$ cat config.mk
export PLATFORM = ihp-sg13g2
export DESIGN_NAME = detector_teclas_n
export DESIGN_NICKNAME = d
export VERILOG_FILES = /design/src/rtl/detector_teclas_n.sv
export SDC_FILE = /design/constraint.sdc
export NUM_CORES = 1
export LEC_CHECK = 0
export ABC_AREA = 1
export CORE_AREA = 17 17 80 83
export CTS_CLUSTER_DIAMETER = 150
export DETAILED_ROUTE_END_ITERATION = 7
export DIE_AREA = 0 0 97 100
export DONT_BUFFER_PORTS = 1
export GPL_TIMING_DRIVEN = 1
export PLACE_DENSITY = 0.7
export SKIP_CTS_REPAIR_TIMING = 1
export SYNTH_ARGS = -nofsm -noshare
export SYNTH_HDL_FRONTEND = slang
export SYNTH_SLANG_ARGS = --single-unit
$ cat constraint.sdc
create_clock -name clk_i -period 2.1 [get_ports clk_i]
set_clock_uncertainty 0.1 [all_clocks]
set_input_delay 0 -clock clk_i [delete_from_list [all_inputs] [get_ports clk_i]]
set_output_delay 0 -clock clk_i [all_outputs]
set_load 0.03 [all_outputs]
$ cat src/rtl/detector_teclas_n.sv
// detector_teclas_n
// Debounces a set of raw key lines coming from a keypad scanner and reports
// one event per accepted key press.
//
// Ports:
//   clk_i             single clock, rising edge
//   reset_i           asynchronous, active-high reset
//   pulso_teclas_i    raw asynchronous key lines (N_LINES wide, active-high)
//   inhibit_o         high while a key is accepted and not yet released;
//                     freezes the scanner
//   data_available_o  one-cycle strobe per accepted key event
//   linea_o           lowest active line index captured at acceptance
//   multi_o           more than one line was active at acceptance
//
// Optional feature: define KEY_REPEAT_EN to emit auto-repeat strobes while a
// key stays held (first after REP_DELAY cycles, then every REP_PERIOD).
// Without the macro REP_DELAY/REP_PERIOD only size the counter.
`timescale 1ns/1ps

module detector_teclas_n #(
    parameter int N_LINES    = 4,
    parameter int DB_CYCLES  = 16,
    parameter int REP_DELAY  = 1000,
    parameter int REP_PERIOD = 250
) (
    input  logic                       clk_i,
    input  logic                       reset_i,
    input  logic [N_LINES-1:0]         pulso_teclas_i,
    output logic                       inhibit_o,
    output logic                       data_available_o,
    output logic [$clog2(N_LINES)-1:0] linea_o,
    output logic                       multi_o
);

    localparam int LINE_W  = $clog2(N_LINES);
    localparam int MAX_DR  = (DB_CYCLES > REP_DELAY) ? DB_CYCLES : REP_DELAY;
    localparam int CNT_MAX = (MAX_DR > REP_PERIOD) ? MAX_DR : REP_PERIOD;
    localparam int CNT_W   = $clog2(CNT_MAX + 1);

    localparam logic [CNT_W-1:0] CNT_TOP = {CNT_W{1'b1}};
    localparam logic [CNT_W-1:0] DB_LAST = CNT_W'(DB_CYCLES - 1);
`ifdef KEY_REPEAT_EN
    localparam logic [CNT_W-1:0] RD_LAST = CNT_W'(REP_DELAY - 1);
    localparam logic [CNT_W-1:0] RP_LAST = CNT_W'(REP_PERIOD - 1);
`endif

    typedef enum logic [1:0] {
        IDLE,
        PRESS_DB,
        HELD,
        RELEASE_DB
    } state_t;

    state_t             state, state_n;
    logic [CNT_W-1:0]   cnt, cnt_n;
    logic [N_LINES-1:0] sync_p0, sync_p1;
    logic               any_p1;
    logic               strobe_n;
    logic               capture;
    logic               inhibit_n;
    logic [LINE_W-1:0]  low_idx;
    logic               multi_now;
`ifdef KEY_REPEAT_EN
    // Set once the first repeat has fired; selects REP_PERIOD over REP_DELAY.
    logic               rep_phase, rep_phase_n;
`endif

    // Saturating increment: the counter parks at all-ones instead of wrapping.
    function automatic logic [CNT_W-1:0] sat_inc(input logic [CNT_W-1:0] c);
        return (c == CNT_TOP) ? c : c + 1'b1;
    endfunction

    assign any_p1 = |sync_p1;

    // Lowest-numbered active line; scanning downward lets the lowest win.
    always_comb begin
        low_idx = '0;
        for (int i = N_LINES - 1; i >= 0; i--) begin
            if (sync_p1[i]) low_idx = LINE_W'(i);
        end
    end

    // Clearing the lowest set bit leaves something only if two or more are set.
    assign multi_now = |(sync_p1 & (sync_p1 - 1'b1));

    always_comb begin
        state_n  = state;
        cnt_n    = cnt;
        strobe_n = 1'b0;
        capture  = 1'b0;
`ifdef KEY_REPEAT_EN
        rep_phase_n = rep_phase;
`endif
        case (state)
            IDLE: begin
                if (any_p1) begin
                    state_n = PRESS_DB;
                    cnt_n   = '0;
                end
            end
            PRESS_DB: begin
                if (!any_p1) begin
                    state_n = IDLE;
                    cnt_n   = '0;
                end else if (cnt == DB_LAST) begin
                    state_n  = HELD;
                    cnt_n    = '0;
                    strobe_n = 1'b1;
                    capture  = 1'b1;
`ifdef KEY_REPEAT_EN
                    rep_phase_n = 1'b0;
`endif
                end else begin
                    cnt_n = sat_inc(cnt);
                end
            end
            HELD: begin
                if (!any_p1) begin
                    state_n = RELEASE_DB;
                    cnt_n   = '0;
                end else begin
`ifdef KEY_REPEAT_EN
                    if (cnt == (rep_phase ? RP_LAST : RD_LAST)) begin
                        strobe_n    = 1'b1;
                        cnt_n       = '0;
                        rep_phase_n = 1'b1;
                    end else begin
                        cnt_n = sat_inc(cnt);
                    end
`else
                    cnt_n = cnt;
`endif
                end
            end
            RELEASE_DB: begin
                if (any_p1) begin
                    // Bounce back to held: no strobe, repeat timing restarts.
                    state_n = HELD;
                    cnt_n   = '0;
`ifdef KEY_REPEAT_EN
                    rep_phase_n = 1'b0;
`endif
                end else if (cnt == DB_LAST) begin
                    state_n = IDLE;
                    cnt_n   = '0;
                end else begin
                    cnt_n = sat_inc(cnt);
                end
            end
            default: begin
                state_n = IDLE;
                cnt_n   = '0;
            end
        endcase
    end

    assign inhibit_n = (state_n == HELD) || (state_n == RELEASE_DB);

    // Stage p0/p1: two-flop synchronizer; FSM and outputs follow sync_p1.
    always_ff @(posedge clk_i or posedge reset_i) begin
        if (reset_i) begin
            sync_p0          <= '0;
            sync_p1          <= '0;
            state            <= IDLE;
            cnt              <= '0;
            inhibit_o        <= 1'b0;
            data_available_o <= 1'b0;
            linea_o          <= '0;
            multi_o          <= 1'b0;
`ifdef KEY_REPEAT_EN
            rep_phase        <= 1'b0;
`endif
        end else begin
            sync_p0          <= pulso_teclas_i;
            sync_p1          <= sync_p0;
            state            <= state_n;
            cnt              <= cnt_n;
            inhibit_o        <= inhibit_n;
            data_available_o <= strobe_n;
            if (capture) begin
                linea_o <= low_idx;
                multi_o <= multi_now;
            end
`ifdef KEY_REPEAT_EN
            rep_phase        <= rep_phase_n;
`endif
        end
    end

endmodule

==> results.sh, run 1 <==
export IMPL_initial_core_util_pct=52.74
export IMPL_grt_pass1_vias=777
export IMPL_die_area_sq_um=9700
export IMPL_critPathMostFrequentCell="nand2_1"
export IMPL_tns_ps=0
export IMPL_track_usage_pct=4.379
export IMPL_relSlewSlack_pct=89.98
export IMPL_start_kind="flop"
export IMPL_grt_start_max_net_pins=9
export IMPL_hpwl_mm=1.886
export IMPL_io_pins=11
export IMPL_crit_arrival_ps=1410
export IMPL_cp_max_fo=7
export IMPL_fin_crit_sh_pct=67.82
export IMPL_overflow=0
export IMPL_drc=0
export IMPL_hold_violations=0
export IMPL_hold_path_cell_count=1
export IMPL_nets=147
export IMPL_dieWidth_um=97
export IMPL_syn_nets=132
export IMPL_dp_slack_ps=699.5
export IMPL_nWellTaps=0
export IMPL_required_ps=2090
export IMPL_cts_path_max_buffers=2
export IMPL_antenna_cells=0
export IMPL_postRouteAntennaNets=0
export IMPL_gp_congestion=0.4639
export IMPL_ys_warn_count=1
export IMPL_clk_latency_ps=200
export IMPL_yosysSeqAreaShare_pct=59.07
export IMPL_achievable_frequency_mhz=702.1
export IMPL_antenna_found_initial=0
export IMPL_syn_inst=126
export IMPL_seq_area_sq_um=1176
export IMPL_cts_buffers=5
export IMPL_cpPeakStageDelay_ps=250
export IMPL_p_leak_nw=109.4
export IMPL_drt_iter0_markers=119
export IMPL_final_util_pct=56.68
export IMPL_final_cells=139
export IMPL_cts_sinks=24
export IMPL_cts_root_buffer="buf_2"
export IMPL_ys_types=17
export IMPL_drive_gt1_share_pct=6.475
export IMPL_core_region_area_sq_um=3774
export IMPL_htreeDepth=2
export IMPL_syn_area_sq_um=1990
export IMPL_setup_violations=0
export IMPL_holdCritPathClass="in2reg"
export IMPL_rows=16
export IMPL_tightest_slew_ps=251.3
export IMPL_drt_total_wl_mm=2.554
export IMPL_syn_to_final_growth_pct=7.475
export IMPL_hold_end="sync_p0[3]$_DFF_PP0_"
export IMPL_rsz0062_at_grt="false"
export IMPL_period_needed_ps=1424
export IMPL_reg2reg_depth=8
export IMPL_crit_chain="nand2_2 -> nor3_2 -> nand3_1 -> nor2b_2 -> nand3_1 -> nand2_1 -> nand2_1 -> nand2_1"
export IMPL_final_cell_mix="nand2_1 (44), dfrbpq_1 (24), inv_1 (13), nor2_1 (13), o21ai_1 (8)"
export IMPL_rr_endpoint="cnt[2]$_DFFE_PP0P_"
export IMPL_finalPower_mw=1.033
export IMPL_path_clk_slew_ps=60
export IMPL_die_h_um=100
export IMPL_min_from="pulso_teclas_i[3]"
export IMPL_reg2reg_setup_slack_ps=680
export IMPL_cts_tree="done"
export IMPL_cpMaxStageDelayCell="nand3_1"
export IMPL_layout_commonest_cell="nand2_1"
export IMPL_ir_drop_v=0.003423
export IMPL_fillerInstances=220
export IMPL_power_density_nw_per_um2=482.7
export IMPL_maxSlewViolCount=0
export IMPL_postSynthAreaPerCell_sq_um=15.80
export IMPL_drv_cap=0
export IMPL_drv_fanout=0
export IMPL_vias_per_cell=5.532
export IMPL_dr_total_vias=769
export IMPL_synth_seq_cells=24
export IMPL_worst_setup_path_type="reg2reg"
export IMPL_post_drt_wl_per_cell_um=18.37
export IMPL_multi_input_area_sq_um=736.6
export IMPL_firstDrtPassIters=4
export IMPL_status="finished clean"
export IMPL_placedCellCount=129
export IMPL_numPortBuffers=0
export IMPL_timing_rr_start="cnt[0]$_DFFE_PP0P_"
export IMPL_worstSetupEndpointType="flop"
export IMPL_grt_pass1_wl_mm=4.377
export IMPL_setup_ws_ps=675.8
synth_stat cells:
library cell,n,area (sq um)
xor2_1,1,14.52
nand2_1,44,319.3
and2_1,1,9.072
nand2b_1,3,27.22
xnor2_1,4,58.06
nor3_2,1,16.33
inv_1,13,70.76
nor2b_2,1,12.70
nor2b_1,3,27.22
o21ai_1,8,72.58
dfrbpq_1,24,1176
nand3_1,4,36.29
nor2_1,13,94.35
a21oi_1,3,27.22
nand4_1,1,10.89
inv_2,1,7.258
nand2_2,1,10.89
cell families after synthesis:
group           after synthesis  synth area share, %
compound gates               11                5.014
xor+xnor                      5                3.646
buf+inv                      14                3.920
flops                        24                59.07
simple gates                 72                28.35
per-stage QoR:
stage	hold WS, ps	area [sq um]
6_report	85.74	2139
4_1_cts	-291.1	2058
2_1_floorplan	-67.77	1990
5_1_grt	49.24	2139
3_5_place_dp	-67.62	2012
3_3_place_gp	-67.64	2012
worst max-delay path by stage:
stage | startpoint | endpoint | slack (ps) | cells past startpoint
final | cnt[0]$_DFFE_PP0P_ | cnt[2]$_DFFE_PP0P_ | 680 | 8
after floorplan | cnt[0]$_DFFE_PP0P_ | cnt[0]$_DFFE_PP0P_ | 890 | 8
after detailed placement | cnt[0]$_DFFE_PP0P_ | cnt[0]$_DFFE_PP0P_ | 700 | 8
after global placement | cnt[0]$_DFFE_PP0P_ | cnt[2]$_DFFE_PP0P_ | 760 | 8
after CTS | cnt[0]$_DFFE_PP0P_ | cnt[0]$_DFFE_PP0P_ | 680 | 8
after global routing | cnt[0]$_DFFE_PP0P_ | cnt[5]$_DFFE_PP0P_ | 480 | 8
sequential cells by signal, summed over array words and instances (netlist names):
name and cells:
cnt 10, sync_p0 4, sync_p1 4, linea_o 2, data_available_o 1, inhibit_o 1
multi_o 1, state 1
layout make-up:
cell class / instances / share of cell area, %
Inverter: 14 / 3.647
Multi-Input combinational cell: 88 / 34.44
Timing Repair Buffer: 8 / 4.835
Sequential cell: 24 / 54.96
Clock buffer: 5 / 2.120
per-layer routing:
metal	part of all wire, %	wire length [um]	global-route usage, %
Metal3	44	1119	6.950
Metal4	3.1	78	0
Metal5	0	0	0
Metal2	53	1356	11.19
critical path, delay by kind of cell, from the launching register on:
family	cells	cell delay (ps)
flops	1	240
simple gates	8	980
power by group:
group          total (mW)  internal, mW  switching (mW)
Combinational       0.146        0.0607          0.0852
Sequential          0.753         0.700          0.0526
Clock               0.134        0.0475          0.0861
Total                1.03         0.809           0.224
Power figures use the tool's default switching activity.
==> run 2: changes to the inputs <==
--- a/config.mk
+++ b/config.mk
@@ -12,7 +12,7 @@
 export DIE_AREA = 0 0 97 100
 export DONT_BUFFER_PORTS = 1
 export GPL_TIMING_DRIVEN = 1
-export PLACE_DENSITY = 0.7
+export PLACE_DENSITY = 0.72
 export SKIP_CTS_REPAIR_TIMING = 1
 export SYNTH_ARGS = -nofsm -noshare
 export SYNTH_HDL_FRONTEND = slang
==> constraint.sdc (replaced) <==
create_clock -name clk_i -period 1.28 [get_ports clk_i]
set_clock_uncertainty 0.1 [all_clocks]
set_input_delay 0 -clock clk_i [delete_from_list [all_inputs] [get_ports clk_i]]
set_output_delay 0 -clock clk_i [all_outputs]
set_load 0.03 [all_outputs]
==> results.sh, run 2 (same netlist as run 1, synthesis figures left out) <==
export IMPL_drv_cap=0
export IMPL_status="finished clean"
export IMPL_path_clk_slew_ps=60
export IMPL_maxSlewViolCount=0
export IMPL_cp_max_fo=7
export IMPL_hold_violations=0
export IMPL_ir_drop_v=0.006362
export IMPL_cts_path_max_buffers=2
export IMPL_hpwl_mm=1.891
export IMPL_post_drt_wl_per_cell_um=17.98
export IMPL_dieWidth_um=97
export IMPL_drt_total_wl_mm=2.589
export IMPL_antenna_found_initial=0
export IMPL_seq_area_sq_um=1179
export IMPL_finalPower_mw=1.712
export IMPL_final_cell_mix="nand2_1 (44), dfrbpq_1 (22), inv_1 (12), nor2_1 (12), o21ai_1 (8)"
export IMPL_initial_core_util_pct=52.74
export IMPL_required_ps=1240
export IMPL_largest_register="cnt"
export IMPL_setup_violations=0
export IMPL_grt_pass1_vias=786
export IMPL_numPortBuffers=0
export IMPL_cts_sinks=24
export IMPL_antenna_cells=0
export IMPL_vias_per_cell=5.486
export IMPL_wirelength_metal2_mm=1.431
export IMPL_layout_commonest_cell="nand2_1"
export IMPL_drive_gt1_share_pct=11.11
export IMPL_drv_fanout=0
export IMPL_firstDrtPassIters=4
export IMPL_start_kind="flop"
export IMPL_rsz0062_at_grt="false"
export IMPL_tightest_slew_ps=209.4
export IMPL_io_pins=11
export IMPL_clk_latency_ps=200
export IMPL_die_area_sq_um=9700
export IMPL_grt_start_max_net_pins=9
export IMPL_htreeDepth=2
export IMPL_drt_iter0_markers=37
export IMPL_cts_tree="done"
export IMPL_period_needed_ps=1168
export IMPL_core_region_area_sq_um=3774
export IMPL_nWellTaps=0
export IMPL_achievable_frequency_mhz=856.1
export IMPL_die_h_um=100
export IMPL_wl_metal3_mm=1.128
export IMPL_tns_ps=0
export IMPL_multi_input_area_sq_um=745.7
export IMPL_p_leak_nw=108.9
export IMPL_drc=0
export IMPL_dr_total_vias=790
export IMPL_gp_congestion=0.4788
export IMPL_cts_buffers=5
export IMPL_crit_arrival_ps=1130
export IMPL_syn_to_final_growth_pct=10.21
export IMPL_relSlewSlack_pct=91.65
export IMPL_largest_registers="cnt (10), sync_p0 (4), sync_p1 (4)"
export IMPL_grt_pass1_wl_mm=4.284
export IMPL_wl_metal4_um=29
export IMPL_rows=16
export IMPL_cts_root_buffer="buf_2"
export IMPL_fillerInstances=207
export IMPL_postRouteAntennaNets=0
export IMPL_nets=152
export IMPL_holdCritPathClass="in2reg"
export IMPL_track_usage_pct=4.168
export IMPL_overflow=0
export IMPL_largest_reg_flops=10
export IMPL_worstSetupEndpointType="flop"
export IMPL_worst_setup_path_type="reg2reg"
export IMPL_power_density_nw_per_um2=780.4
export IMPL_fin_crit_sh_pct=91.25
run 2: cell count changes in the layout (fill, tap and decap cells not counted), moves of 2 or more:
cell	previous run	this run
buf_2	5	7
dfrbpq_1	24	22
buf_1	3	6
dfrbpq_2	0	2
run 2: critical path, cell delays in order (launching register included):
cell,delay (ps)
dfrbpq_2,220
nand2_2,80
nor3_2,110
nor2b_1,150
and2_1,150
nand2b_2,120
o21ai_1,110
run 2: final timing paths:
| kind | cells after the start | slack [ps] | start | endpoint |
|---|---|---|---|---|
| setup reg to reg | 6 | 110 | cnt[0]$_DFFE_PP0P_ | linea_o[0]$_DFFE_PP0P_ |
| min in group asynchronous | 2 | 360 | reset_i | cnt[4]$_DFFE_PP0P_ |
| hold / removal | 1 | 90 | pulso_teclas_i[2] | sync_p0[2]$_DFF_PP0_ |
| max in group asynchronous | 3 | 430 | reset_i | linea_o[0]$_DFFE_PP0P_ |
| setup / recovery | 6 | 110 | cnt[0]$_DFFE_PP0P_ | linea_o[0]$_DFFE_PP0P_ |
| hold reg to reg | 0 | 100 | sync_p0[3]$_DFF_PP0_ | sync_p1[3]$_DFF_PP0_ |
run 2: report_power, final:
group | switching [mW] | internal [mW]
sequential | 0.0775 | 1.15
combinational | 0.155 | 0.107
clock | 0.140 | 0.0781
total | 0.372 | 1.34
run 2: through the flow:
stage | hold slack [ps] | instance area, sq um | setup WS, ps | instances | utilization, %
2_1_floorplan | -67.77 | 1990 | 65.60 | 126 | -
3_3_place_gp | -67.63 | 2048 | 107.2 | 134 | 54.28
3_5_place_dp | -67.61 | 2048 | 69.12 | 134 | 54.28
4_1_cts | -283.0 | 2094 | 33.34 | 139 | 55.48
5_1_grt | 67.01 | 2194 | 9.247 | 144 | 58.13
6_report | 90.14 | 2194 | 111.9 | 144 | 58.13
run 2: final cells by class:
class	count	area share, %
inverters	14	3.639
flip-flops and latches	24	53.76
clock buffers	5	2.068
multi-input cells	88	34.00
repair buffers	13	6.534
run 2: metal layers:
layer	GRT usage, %	share of wire [%]	vias up
Metal5	0	0	-
Metal4	0	1.1	0
Metal3	6.532	44	11
Metal2	10.76	55	334
Metal1	-	-	445
